### src/rtl/alu_pkg.sv
// alu_pkg: shared definitions for the ALU sequencer slice.
//   - 4-bit ALU select codes for every legal operation
//   - op_is_legal(): decides whether an opcode may execute and write back
//   - state_e: 2-bit encoding of the sequencer FSM (IDLE / EXEC / WB)
package alu_pkg;

    localparam int DATA_W = 8;

    localparam logic [3:0] OP_PASSB = 4'b0000;
    localparam logic [3:0] OP_NOT   = 4'b0001;
    localparam logic [3:0] OP_AND   = 4'b0010;
    localparam logic [3:0] OP_OR    = 4'b0011;
    localparam logic [3:0] OP_XOR   = 4'b0100;
    localparam logic [3:0] OP_SHL   = 4'b0111;
    localparam logic [3:0] OP_SHR   = 4'b1000;
    localparam logic [3:0] OP_SAR   = 4'b1001;

    // Encoding value 2'b11 is unused; the FSM recovers from it to IDLE.
    typedef enum logic [1:0] {
        IDLE = 2'b00,
        EXEC = 2'b01,
        WB   = 2'b10
    } state_e;

    // True for the eight opcodes the downstream ALU implements.
    function automatic logic op_is_legal(input logic [3:0] op);
        logic legal;
        case (op)
            OP_PASSB, OP_NOT, OP_AND, OP_OR,
            OP_XOR, OP_SHL, OP_SHR, OP_SAR: legal = 1'b1;
            default:                        legal = 1'b0;
        endcase
        return legal;
    endfunction

endpackage

### src/rtl/alu_sequencer_if.sv
// alu_sequencer_if: command handshake between the issue logic and the
// ALU sequencer.
//   master modport: issue logic (drives cmd_*, observes cmd_ready)
//   slave  modport: sequencer   (samples cmd_*, drives cmd_ready)
// Signals: cmd_valid/cmd_ready handshake, cmd_op (ALU select),
// cmd_dst/cmd_srca/cmd_srcb register addresses, cmd_imm_en/cmd_imm
// immediate B operand.
interface alu_sequencer_if #(
    parameter int ADDR_W = 2
);
    logic              cmd_valid;
    logic              cmd_ready;
    logic [3:0]        cmd_op;
    logic [ADDR_W-1:0] cmd_dst;
    logic [ADDR_W-1:0] cmd_srca;
    logic [ADDR_W-1:0] cmd_srcb;
    logic              cmd_imm_en;
    logic [7:0]        cmd_imm;

    modport master (
        output cmd_valid, cmd_op, cmd_dst, cmd_srca, cmd_srcb, cmd_imm_en, cmd_imm,
        input  cmd_ready
    );

    modport slave (
        input  cmd_valid, cmd_op, cmd_dst, cmd_srca, cmd_srcb, cmd_imm_en, cmd_imm,
        output cmd_ready
    );
endinterface

### src/rtl/regfile_2r1w.sv
// regfile_2r1w: NUM_REGS x DATA_W register file.
//   clk, rst_n          : clock, async active-low clear of every entry
//   we, waddr, wdata    : synchronous write port
//   raddr_a / rdata_a   : combinational read port A
//   raddr_b / rdata_b   : combinational read port B
//   dbg_addr / dbg_data : combinational debug read port
// A write lands at the clock edge, so all read ports show the new value
// from that edge onward.
module regfile_2r1w #(
    parameter int NUM_REGS = 4,
    parameter int ADDR_W   = 2,
    parameter int DATA_W   = 8
) (
    input  logic              clk,
    input  logic              rst_n,
    input  logic              we,
    input  logic [ADDR_W-1:0] waddr,
    input  logic [DATA_W-1:0] wdata,
    input  logic [ADDR_W-1:0] raddr_a,
    output logic [DATA_W-1:0] rdata_a,
    input  logic [ADDR_W-1:0] raddr_b,
    output logic [DATA_W-1:0] rdata_b,
    input  logic [ADDR_W-1:0] dbg_addr,
    output logic [DATA_W-1:0] dbg_data
);

    logic [DATA_W-1:0] mem_q [NUM_REGS];
    logic [DATA_W-1:0] mem_d [NUM_REGS];

    // Next-state of the storage array: single write port.
    always_comb begin
        mem_d = mem_q;
        if (we) begin
            mem_d[waddr] = wdata;
        end else begin
            mem_d = mem_q;
        end
    end

    // Storage flops with asynchronous clear of every entry.
    always_ff @(posedge clk or negedge rst_n) begin
        if (!rst_n) begin
            for (int i = 0; i < NUM_REGS; i++) begin
                mem_q[i] <= {DATA_W{1'b0}};
            end
        end else begin
            mem_q <= mem_d;
        end
    end

    assign rdata_a  = mem_q[raddr_a];
    assign rdata_b  = mem_q[raddr_b];
    assign dbg_data = mem_q[dbg_addr];

endmodule

### src/rtl/alu_sequencer.sv
// alu_sequencer: three-cycle control stage in front of an external
// combinational 8-bit ALU.
//   clk, rst_n : clock, async active-low reset (aborts any operation)
//   cmd        : command handshake (slave side of alu_sequencer_if)
//   alu_sel/alu_a/alu_b : registered ALU inputs, updated only at accept
//   alu_c      : combinational ALU result
//   done/err   : one-cycle completion pulse; err marks an illegal opcode
//   result, flag_z, flag_n : last legal ALU result and its flags
//   dbg_addr/dbg_data      : combinational register-file peek
// Flow: IDLE accepts a command and loads the ALU operands, EXEC captures
// alu_c, WB pulses done and writes the result back. The write-back edge
// precedes the earliest next accept, so back-to-back dependent commands
// read fresh data without forwarding.
module alu_sequencer
    import alu_pkg::*;
#(
    parameter int NUM_REGS = 4,   // power of two
    parameter int ADDR_W   = 2    // log2(NUM_REGS)
) (
    input  logic              clk,
    input  logic              rst_n,
    alu_sequencer_if.slave    cmd,
    output logic [3:0]        alu_sel,
    output logic [7:0]        alu_a,
    output logic [7:0]        alu_b,
    input  logic [7:0]        alu_c,
    output logic              done,
    output logic              err,
    output logic [7:0]        result,
    output logic              flag_z,
    output logic              flag_n,
    input  logic [ADDR_W-1:0] dbg_addr,
    output logic [7:0]        dbg_data
);

    state_e            state_q,   state_d;
    logic [ADDR_W-1:0] dst_q,     dst_d;
    logic [3:0]        alu_sel_q, alu_sel_d;
    logic [7:0]        alu_a_q,   alu_a_d;
    logic [7:0]        alu_b_q,   alu_b_d;
    logic [7:0]        result_q,  result_d;
    logic              flag_z_q,  flag_z_d;
    logic              flag_n_q,  flag_n_d;
    logic              done_q,    done_d;
    logic              err_q,     err_d;

    logic [7:0]        rd_a;
    logic [7:0]        rd_b;
    logic              wb_en;

    // alu_sel_q doubles as the latched opcode: it only changes at accept.
    assign wb_en = (state_q == WB) && op_is_legal(alu_sel_q);

    regfile_2r1w #(
        .NUM_REGS (NUM_REGS),
        .ADDR_W   (ADDR_W),
        .DATA_W   (DATA_W)
    ) u_regfile (
        .clk      (clk),
        .rst_n    (rst_n),
        .we       (wb_en),
        .waddr    (dst_q),
        .wdata    (result_q),
        .raddr_a  (cmd.cmd_srca),
        .rdata_a  (rd_a),
        .raddr_b  (cmd.cmd_srcb),
        .rdata_b  (rd_b),
        .dbg_addr (dbg_addr),
        .dbg_data (dbg_data)
    );

    // FSM next-state and datapath next values.
    always_comb begin
        state_d   = state_q;
        dst_d     = dst_q;
        alu_sel_d = alu_sel_q;
        alu_a_d   = alu_a_q;
        alu_b_d   = alu_b_q;
        result_d  = result_q;
        flag_z_d  = flag_z_q;
        flag_n_d  = flag_n_q;
        done_d    = done_q;
        err_d     = err_q;
        case (state_q)
            IDLE: begin
                done_d = 1'b0;
                err_d  = 1'b0;
                if (cmd.cmd_valid) begin
                    // Operands are read here; later cmd_* changes are ignored.
                    dst_d     = cmd.cmd_dst;
                    alu_sel_d = cmd.cmd_op;
                    alu_a_d   = rd_a;
                    alu_b_d   = cmd.cmd_imm_en ? cmd.cmd_imm : rd_b;
                    state_d   = EXEC;
                end else begin
                    state_d   = IDLE;
                end
            end
            EXEC: begin
                if (op_is_legal(alu_sel_q)) begin
                    result_d = alu_c;
                    flag_z_d = (alu_c == 8'h00);
                    flag_n_d = alu_c[7];
                    err_d    = 1'b0;
                end else begin
                    err_d    = 1'b1;
                end
                done_d  = 1'b1;
                state_d = WB;
            end
            WB: begin
                done_d  = 1'b0;
                err_d   = 1'b0;
                state_d = IDLE;
            end
            default: begin
                done_d  = 1'b0;
                err_d   = 1'b0;
                state_d = IDLE;
            end
        endcase
    end

    // All sequencer state; asynchronous reset aborts any operation.
    always_ff @(posedge clk or negedge rst_n) begin
        if (!rst_n) begin
            state_q   <= IDLE;
            dst_q     <= {ADDR_W{1'b0}};
            alu_sel_q <= 4'h0;
            alu_a_q   <= 8'h00;
            alu_b_q   <= 8'h00;
            result_q  <= 8'h00;
            flag_z_q  <= 1'b0;
            flag_n_q  <= 1'b0;
            done_q    <= 1'b0;
            err_q     <= 1'b0;
        end else begin
            state_q   <= state_d;
            dst_q     <= dst_d;
            alu_sel_q <= alu_sel_d;
            alu_a_q   <= alu_a_d;
            alu_b_q   <= alu_b_d;
            result_q  <= result_d;
            flag_z_q  <= flag_z_d;
            flag_n_q  <= flag_n_d;
            done_q    <= done_d;
            err_q     <= err_d;
        end
    end

    assign cmd.cmd_ready = (state_q == IDLE);
    assign alu_sel       = alu_sel_q;
    assign alu_a         = alu_a_q;
    assign alu_b         = alu_b_q;
    assign result        = result_q;
    assign flag_z        = flag_z_q;
    assign flag_n        = flag_n_q;
    assign done          = done_q;
    assign err           = err_q;

endmodule

### src/flat_wrapper.sv
// flat-port wrapper written by rule: the top's interface ports become plain ports
module alu_sequencer_flat import alu_pkg::*;
#(
    parameter int NUM_REGS = 4,                  
    parameter int ADDR_W   = 2                     
)
  (clk, rst_n, alu_sel, alu_a, alu_b, alu_c, done, err, result, flag_z, flag_n, dbg_addr, dbg_data, cmd_cmd_valid, cmd_cmd_op, cmd_cmd_dst, cmd_cmd_srca, cmd_cmd_srcb, cmd_cmd_imm_en, cmd_cmd_imm, cmd_cmd_ready);
  alu_sequencer_if #(.ADDR_W(ADDR_W)) cmd_i ();
  input  logic clk;
  input  logic rst_n;
  output logic [3:0] alu_sel;
  output logic [7:0] alu_a;
  output logic [7:0] alu_b;
  input  logic [7:0] alu_c;
  output logic done;
  output logic err;
  output logic [7:0] result;
  output logic flag_z;
  output logic flag_n;
  input  logic [ADDR_W-1:0] dbg_addr;
  output logic [7:0] dbg_data;
  input wire logic [$bits(cmd_i.cmd_valid)-1:0] cmd_cmd_valid;
  input wire logic [$bits(cmd_i.cmd_op)-1:0] cmd_cmd_op;
  input wire logic [$bits(cmd_i.cmd_dst)-1:0] cmd_cmd_dst;
  input wire logic [$bits(cmd_i.cmd_srca)-1:0] cmd_cmd_srca;
  input wire logic [$bits(cmd_i.cmd_srcb)-1:0] cmd_cmd_srcb;
  input wire logic [$bits(cmd_i.cmd_imm_en)-1:0] cmd_cmd_imm_en;
  input wire logic [$bits(cmd_i.cmd_imm)-1:0] cmd_cmd_imm;
  output wire logic [$bits(cmd_i.cmd_ready)-1:0] cmd_cmd_ready;
  assign cmd_i.cmd_valid = cmd_cmd_valid;
  assign cmd_i.cmd_op = cmd_cmd_op;
  assign cmd_i.cmd_dst = cmd_cmd_dst;
  assign cmd_i.cmd_srca = cmd_cmd_srca;
  assign cmd_i.cmd_srcb = cmd_cmd_srcb;
  assign cmd_i.cmd_imm_en = cmd_cmd_imm_en;
  assign cmd_i.cmd_imm = cmd_cmd_imm;
  assign cmd_cmd_ready = cmd_i.cmd_ready;
  alu_sequencer #(.NUM_REGS(NUM_REGS), .ADDR_W(ADDR_W)) u_core (.clk(clk), .rst_n(rst_n), .cmd(cmd_i), .alu_sel(alu_sel), .alu_a(alu_a), .alu_b(alu_b), .alu_c(alu_c), .done(done), .err(err), .result(result), .flag_z(flag_z), .flag_n(flag_n), .dbg_addr(dbg_addr), .dbg_data(dbg_data));
endmodule
### config.mk
export PLATFORM = asap7
export DESIGN_NAME = alu_sequencer_flat
export DESIGN_NICKNAME = d
export VERILOG_FILES = /design/src/rtl/alu_pkg.sv /design/src/rtl/alu_sequencer_if.sv /design/src/rtl/regfile_2r1w.sv /design/src/rtl/alu_sequencer.sv /design/src/flat_wrapper.sv
export SDC_FILE = /design/constraint.sdc
export NUM_CORES = 1
export LEC_CHECK = 0
export BUFFER_PORTS_ARGS = -buffer_cell BUFx2_ASAP7_75t_R
export CAP_MARGIN = 20
export CORE_MARGIN = 1
export CORE_UTILIZATION = 45
export CORNER = WC
export DETAILED_ROUTE_END_ITERATION = 8
export PLACE_DENSITY_LB_ADDON = 0.15
export RECOVER_POWER = 100
export SLEW_MARGIN = 20
export SYNTH_ARGS = -nofsm -noshare
export SYNTH_HDL_FRONTEND = slang
export SYNTH_SLANG_ARGS = --single-unit
### constraint.sdc
# times in ps, capacitances in fF
create_clock -name clk -period 1030 [get_ports clk]
set_input_delay 309 -clock clk [delete_from_list [all_inputs] [get_ports clk]]
set_output_delay 309 -clock clk [all_outputs]
set_load 1 [all_outputs]
==> impl_metrics.yaml, run 1 <==
layout:
  seqCellArea_sq_um: 25.0
  antenna_cells: 0
  multi_input_area_sq_um: 25.1
  final_area_sq_um: 65.2
  nNetsFinal: 567
  utilization: 0.529
  final-instance-count-excl-fill: 621
  area_delta_synth_final_pct: 16.2
  drive_above_1_share: 0.340
  fill_cells: 705
routing:
  via_count: 4090
  drc: 0
  drt_pass1_iterations: 3
  drt_wl_total_mm: 1.16
  routedWlPerCell_um: 1.87
  ant_nets: 0
  drt-vias-per-instance: 6.59
  drtIter0Drc: 92
critical_path:
  crit_top_cell: "BUFx2"
  setup.worst_path.start_class: "input pin"
  worstSetupPathType: "input pin to output pin"
  crit_end: "dbg_data[0]"
  r2r_end: "u_core.alu_b[5]"
  reg2reg_slack_ps: 477
  r2r_cells: 5
  cp_slowest_cell: "BUFx2"
  crit_buf_inv: 2
  r2r-start: "u_core.state_q[0]"
  crit_path_max_fanout: 32
  cp-startpoint: "dbg_addr[1]"
  slowest_delay_ps: 99
  end_kind: "output pin"
  required_ps: 721
  cp.depth: 5
  path_cells: "BUFx2 -> NAND2x1 -> OA211x2 -> AO21x1 -> BUFx2"
  critPathTopFamily: "buffers and inverters"
  crit_arrival_ps: 579
timing:
  drv_slew: 0
  worst_pin_slew_ps: 254
  maxSlewHeadroom: 0.207
  finalHoldViolCount: 0
  rsz0062_at_grt: "false"
  min_period_ps: 888
  period_share: 0.862
  max_freq_mhz: 1130
  fin_worst_skew_ps: 5.57
  setup-tns-final_ps: 0
  setup_viol: 0
placement:
  dp_hpwl_um: 890
  gp_congestion: 0.573
  port_buffers: 72
  place_area_sq_um: 63.8
  place_inst: 606
yosys:
  synthSimpleGateAreaFrac: 0.161
  synth_compound_area_frac: 0.288
  async_reset_ff_frac: 1.00
  netlist_area_sq_um: 56.1
  synth_seq_cells: 66
  synth_cells: 412
  ys_warn_count: 1
  syn-mean-instance-area_sq_um: 0.136
  synth_top_area_frac: 0.446
  synth_comb_area_leader: "compound AO/OA/AOI/OAI gates"
  synthAdderAreaFrac: 0
  synthXorXnorAreaFrac: 0.00312
  synthMostInstantiatedCell: "DFFASRHQNx1"
  synth.area.top_cells: "DFFASRHQNx1, OA211x2, AO21x1, OA21x2, NAND2x1"
  synth_ff_type: "DFFASRHQNx1"
  synthTopCellsByCount: "DFFASRHQNx1, INVx1, AO21x1"
  synth_top_area_cell: "DFFASRHQNx1"
  yosys.cell_types.count: 27
  ys_seq_area_frac: 0.446
global_routing:
  grt_pass1_wl_mm: 1.88
  grt_max_degree: 35
  overflow: 0
  grt_pass1_vias: 3734
  grt_usage: 0.0840
floorplanning:
  row_count: 41
  die-height_um: 13.2
  die_w_um: 13.2
  die_area_sq_um: 173
  start_util: 0.456
  coreArea_sq_um: 123
  num_io_pins: 73
clocking:
  cts_resized: 0
  cts_root_buf: "BUFx4"
  cts_hold_buf: 0
  path_clk_slew_ps: 32
  cts_setup_buffers: 0
  clockBufferDepth: 2
  tritoncts: "built"
  cts_sinks: 66
  clock_latency_ps: 90
  htree_levels: 3
  cts_buffers: 9
worst_hold_path:
  hp-class: "flip-flop to flip-flop"
status:
  status: "complete, no violations"
run:
  cap_violations: 0
power:
  max-vdd-ir-drop_mv: 2.14
  p_per_area_nw_per_um2: 4360
  p_total_mw: 0.284
  leakagePower_nw: 557
[per-layer routing]
layer | part of all wire | routed length, um | vias up | track usage
M1 | - | - | 1571 | -
M2 | 0.41 | 479 | 2293 | 0.200
M3 | 0.48 | 563 | 184 | 0.162
M4 | 0.071 | 83 | 42 | 0.0234
M5 | 0.030 | 35 | 0 | 0.0287
M6 | 0 | 0 | 0 | 0
M7 | 0 | 0 | - | 0
[state kept, by name, summed over array words and instances, names as in the netlist]
signal	count
u_core.u_regfile.mem_q	32
u_core.flag_z	1
u_core.err	1
u_core.done	1
u_core.alu_sel	4
u_core.state_q	1
u_core.alu_b	8
u_core.alu_a	8
u_core.result	7
u_core.flag_n	1
u_core.dst_q	2
[worst reg2reg max path: stages (launching register included)]
cell and delay [ps]:
DFFASRHQNx1 115, AND2x4 44, NAND2x1 108, INVx1 172
OA21x2 67, AO22x1 40
[cells by family after synthesis]
| kind of cell | Yosys count |
|---|---|
| flops | 66 |
| xor+xnor | 1 |
| other cells | 1 |
| buf+inv | 89 |
| compound gates | 156 |
| simple gates | 99 |
[area by class of cell]
type / count / share of cell area
multi-input cells: 256 / 0.384
clock buffers: 14 / 0.0253
repair buffers: 73 / 0.0816
well taps: 82 / 0.0367
clock inverters: 1 / 0.00112
inverters: 63 / 0.0427
tie cells: 66 / 0.0443
flip-flops and latches: 66 / 0.384
[report_power, final]
group | switching (mW) | internal [mW]
clock network | 0.0201 | 0.0229
logic | 0.0579 | 0.0665
registers | 0.0206 | 0.0956
[how the worst min path moves through the flow]
stage                        startpoint       endpoint  slack, ps  depth (start not counted)
final                     u_core.flag_z  u_core.flag_z         86                          1
after global routing      u_core.flag_z  u_core.flag_z         91                          1
after CTS                 u_core.flag_z  u_core.flag_z         87                          1
after detailed placement  u_core.flag_z  u_core.flag_z         87                          1
after global placement    u_core.flag_z  u_core.flag_z         85                          1
after floorplan           u_core.flag_z  u_core.flag_z         81                          1
[cell usage in the layout (no fill, tap or decap)]
cell type    netlist  routed
BUFx2             13      75
AO21x1            54      54
AND2x4             1       1
OA21x2            43      43
NAND2x1           41      46
BUFx8              0       1
DFFASRHQNx1       66      66
AO22x2             3       1
AO22x1             5       7
AND3x1            18      18
OR3x1             16      16
INVx1             61      62
TIEHIx1            1      66
BUFx10             0       2
OR2x2              1       1
OR4x1              1       1
OR5x1              1       1
AOI21x1            9       9
OA211x2           42      42
XNOR2x1            1       1
BUFx4              0       9
INVx3              1       2
NOR2x1             9       9
AND2x2             6       6
[through the flow]
step                      setup WS, ps  hold WS, ps
after floorplan                    247         80.9
after global routing               136         91.5
final                              142         86.5
after global placement             155         85.2
after detailed placement           148         87.0
after CTS                          149         87.0
Note: power is estimated with default switching activity, not from simulation.
==> run 2: changes to the inputs <==
--- a/config.mk
+++ b/config.mk
@@ -7,7 +7,8 @@
 export LEC_CHECK = 0
 export BUFFER_PORTS_ARGS = -buffer_cell BUFx2_ASAP7_75t_R
 export CAP_MARGIN = 20
-export CORE_MARGIN = 1
+export CELL_PAD_IN_SITES_DETAIL_PLACEMENT = 1
+export CELL_PAD_IN_SITES_GLOBAL_PLACEMENT = 1
 export CORE_UTILIZATION = 45
 export CORNER = WC
 export DETAILED_ROUTE_END_ITERATION = 8
==> constraint.sdc (replaced) <==
# times in ps, capacitances in fF
create_clock -name clk -period 850 [get_ports clk]
set_input_delay 255 -clock clk [delete_from_list [all_inputs] [get_ports clk]]
set_output_delay 255 -clock clk [all_outputs]
set_load 1 [all_outputs]
==> impl_metrics.yaml, run 2 (same netlist as run 1, synthesis figures left out) <==
status:
  status: "complete, no violations"
timing:
  period_share: 0.914
  max_freq_mhz: 1290
  drv_slew: 0
  maxSlewHeadroom: 0.00115
  setup_viol: 0
  min_period_ps: 777
  setup-tns-final_ps: 0
  fin_worst_skew_ps: 6.36
  rsz0062_at_grt: "false"
  finalHoldViolCount: 0
  worst_pin_slew_ps: 320
critical_path:
  required_ps: 595
  r2r_end: "u_core.alu_b[7]"
  cp-startpoint: "dbg_addr[1]"
  end_kind: "output pin"
  r2r-start: "u_core.state_q[0]"
  crit_end: "dbg_data[1]"
  r2r_cells: 5
  setup.worst_path.start_class: "input pin"
  reg2reg_slack_ps: 287
  crit_path_max_fanout: 32
  crit_arrival_ps: 522
  worstSetupPathType: "input pin to output pin"
routing:
  via_count: 4144
  drt_pass1_iterations: 4
  route.m4.wl_um: 80
  routedLengthm2_um: 488
  drt_wl_total_mm: 1.19
  drt-vias-per-instance: 6.66
  drtIter0Drc: 79
  ant_nets: 0
  drc: 0
  routed-wl-m3_um: 582
  routedWlPerCell_um: 1.91
clocking:
  path_clk_slew_ps: 33
  cts_root_buf: "BUFx4"
  clockBufferDepth: 2
  cts_buffers: 9
  tritoncts: "built"
  cts_sinks: 66
  clock_latency_ps: 91
  cts_hold_buf: 0
  cts_resized: 0
  htree_levels: 3
  cts_setup_buffers: 0
floorplanning:
  coreArea_sq_um: 123
  start_util: 0.456
  num_io_pins: 73
  die-height_um: 13.2
  die_w_um: 13.2
  row_count: 41
  die_area_sq_um: 173
global_routing:
  grt_pass1_vias: 3937
  overflow: 0
  grt_usage: 0.0866
  grt_pass1_wl_mm: 1.94
  grt_max_degree: 49
layout:
  drive_above_1_share: 0.339
  utilization: 0.529
  antenna_cells: 0
  nNetsFinal: 567
  final_common_cell: "BUFx2"
  largest_reg_flops: 32
  final_cell_mix: "BUFx2, DFFASRHQNx1, TIEHIx1"
  fill_cells: 922
  top_register: "u_core.u_regfile.mem_q"
  area_delta_synth_final_pct: 16.1
placement:
  port_buffers: 72
  dp_hpwl_um: 923
  gp_congestion: 0.566
power:
  max-vdd-ir-drop_mv: 2.36
  leakagePower_nw: 555
  p_total_mw: 0.344
  p_per_area_nw_per_um2: 5280
worst_hold_path:
  min_from: "u_core.flag_z"
  hp-class: "flip-flop to flip-flop"
run:
  cap_violations: 0
-- run 2: cell types whose count changed in the layout (fill, tap and decap cells not counted) --
cell / change
INVx1: +1
INVx5: +1
BUFx8: -1
-- run 2: stage by stage --
step / hold WS (ps) / cell area [sq um] / cells / setup slack, ps
after floorplan: 80.9 / 59.0 / 477 / 175
after global placement: 85.1 / 63.8 / 606 / 83.2
after detailed placement: 85.8 / 63.8 / 606 / 77.3
after CTS: 85.5 / 65.5 / 622 / 77.8
after global routing: 88.5 / 65.2 / 622 / 66.6
final: 85.1 / 65.2 / 622 / 73.4
-- run 2: report_power, final --
group          internal (mW)  switching, mW
registers              0.116         0.0247
clock network         0.0257         0.0261
logic                 0.0806         0.0703
total                  0.222          0.121
-- run 2: how the worst min path moves through the flow --
| stage | end | slack [ps] | cells after the start |
|---|---|---|---|
| 4_1_cts | u_core.flag_z | 86 | 1 |
| 6_report | u_core.flag_z | 85 | 1 |
| 3_5_place_dp | u_core.flag_z | 86 | 1 |
| 5_1_grt | u_core.flag_z | 88 | 1 |
| 2_1_floorplan | u_core.flag_z | 81 | 1 |
| 3_3_place_gp | u_core.flag_z | 85 | 1 |
-- run 2: critical path: stages --
cell     delay [ps]
BUFx2            98
NAND2x1          28
OA211x2          62
AO21x1           38
BUFx2            32
-- run 2: routing by layer --
layer  part of all wire  track usage  up-vias
M5                0.034       0.0316        0
M7                    0            0        -
M1                    -            -     1572
M6                    0            0        0
M2                 0.41        0.199     2330
M3                 0.49        0.174      196
M4                0.067       0.0216       46
-- run 2: area by class of cell --
cell class | instances | area [sq um] | share of cell area
tie | 66 | 2.89 | 0.0443
multi-input combinational | 256 | 25.1 | 0.385
clock inverter | 3 | 0.248 | 0.00380
sequential | 66 | 25.0 | 0.384
clock buffer | 13 | 1.47 | 0.0226
tap | 82 | 2.39 | 0.0367
inverter | 63 | 2.76 | 0.0423
timing repair buffer | 73 | 5.32 | 0.0817
==> run 3: changes to the inputs <==
==> constraint.sdc (replaced) <==
# times in ps, capacitances in fF
create_clock -name clk -period 850 [get_ports clk]
set_input_delay 255 -clock clk [delete_from_list [all_inputs] [get_ports clk]]
set_output_delay 255 -clock clk [all_outputs]
set_load 2 [all_outputs]
==> impl_metrics.yaml, run 3 (same netlist as run 1, synthesis figures left out) <==
timing:
  setup_viol: 0
  holdWs_ps: 84.9
  finalHoldViolCount: 0
  period_share: 0.920
  min_period_ps: 782
  fin_ws_ps: 68.4
  max_freq_mhz: 1280
  maxSlewHeadroom: -0.00157
  rsz0062_at_grt: "false"
  worst_pin_slew_ps: 321
  drv_slew: 9
  fin_worst_skew_ps: 6.02
  setup-tns-final_ps: 0
layout:
  final-instance-count-excl-fill: 620
  drive_above_1_share: 0.336
  nNetsFinal: 567
  top_register: "u_core.u_regfile.mem_q"
  final_common_cell: "BUFx2"
  largest_reg_flops: 32
  area_delta_synth_final_pct: 16.0
  fill_cells: 918
  final_cell_mix: "BUFx2, DFFASRHQNx1, TIEHIx1"
  antenna_cells: 0
routing:
  ant_nets: 0
  drc: 0
  routedWlPerCell_um: 1.95
  drt_wl_total_mm: 1.21
  drtIter0Drc: 130
  drt-vias-per-instance: 6.72
  drt_pass1_iterations: 4
  via_count: 4165
critical_path:
  path_cells: "BUFx2 -> NAND2x1 -> OA211x2 -> AO21x1 -> BUFx2"
  r2r-start: "u_core.state_q[0]"
  required_ps: 595
  crit_top_cell: "BUFx2"
  setup.worst_path.start_class: "input pin"
  end_kind: "output pin"
  crit_path_max_fanout: 32
  cp_slowest_cell: "BUFx2"
  critPathTopFamily: "buffers and inverters"
  worstSetupPathType: "input pin to output pin"
  cp-startpoint: "dbg_addr[1]"
  crit_arrival_ps: 527
  slowest_delay_ps: 98
  crit_buf_inv: 2
power:
  max-vdd-ir-drop_mv: 2.46
  p_per_area_nw_per_um2: 5410
  leakagePower_nw: 555
placement:
  gp_congestion: 0.566
  preCtsSetupSlack_ps: 75.2
  dp_hpwl_um: 918
  port_buffers: 72
  place_inst: 606
status:
  violations: "max-slew violations"
  status: "finished, violations left"
clocking:
  cts_root_buf: "BUFx4"
  cts_buffers: 9
  cts_sinks: 66
  htree_levels: 3
  clock_latency_ps: 90
  path_clk_slew_ps: 32
  clockBufferDepth: 2
  cts_hold_buf: 0
  cts_setup_buffers: 0
  cts_resized: 0
  tritoncts: "built"
worst_hold_path:
  hp-class: "flip-flop to flip-flop"
  min_from: "u_core.flag_z"
global_routing:
  grt_max_degree: 49
  overflow: 0
  grt_usage: 0.0874
  grt_pass1_wl_mm: 1.97
  grt_pass1_vias: 3918
floorplanning:
  die-height_um: 13.2
  coreArea_sq_um: 123
  start_util: 0.456
  die_area_sq_um: 173
  die_w_um: 13.2
  num_io_pins: 73
  row_count: 41
run:
  cap_violations: 0
## run 3: cell count changes in the layout (fill, tap and decap cells not counted), sizes merged
cell,before,now
INV,66,64
## run 3: stage by stage
stage | cell area (sq um) | power [mW] | util
6_report | 65.1 | 0.352 | 0.529
5_1_grt | 65.1 | 0.367 | 0.529
4_1_cts | 65.5 | 0.355 | 0.532
3_5_place_dp | 63.8 | 0.303 | 0.518
3_3_place_gp | 63.8 | 0.299 | 0.518
2_1_floorplan | 59.0 | 0.274 | -
## run 3: layout make-up
cell class	count	area, sq um	area share
timing repair buffer	73	5.32	0.0817
clock buffer	13	1.60	0.0246
clock inverter	1	0.0729	0.00112
sequential	66	25.0	0.384
tap	82	2.39	0.0367
tie	66	2.89	0.0443
inverter	63	2.76	0.0423
multi-input combinational	256	25.1	0.385
## run 3: power breakdown
part | internal [mW] | switching [mW]
Clock | 0.0277 | 0.0247
Combinational | 0.0808 | 0.0773
Sequential | 0.116 | 0.0251
Total | 0.224 | 0.127
## run 3: routing by layer
metal | share of wire | vias up | track usage | wire (um)
M7 | 0 | - | 0 | 0
M6 | 0 | 0 | 0 | 0
M5 | 0.033 | 0 | 0.0318 | 40
M4 | 0.066 | 45 | 0.0204 | 80
M3 | 0.48 | 218 | 0.168 | 577
M2 | 0.42 | 2331 | 0.211 | 508
M1 | - | 1571 | - | -
## run 3: final timing paths
path                                                   end  slack [ps]  depth (start not counted)
worst max register to register             u_core.alu_b[0]         289                          5
max in group asynchronous       u_core.u_regfile.mem_q[20]         417                          2
min in group asynchronous                  u_core.alu_a[3]         230                          1
worst max-delay path                           dbg_data[2]          68                          5
worst min-delay path                         u_core.flag_z          85                          1
worst min register to register               u_core.flag_z          85                          1
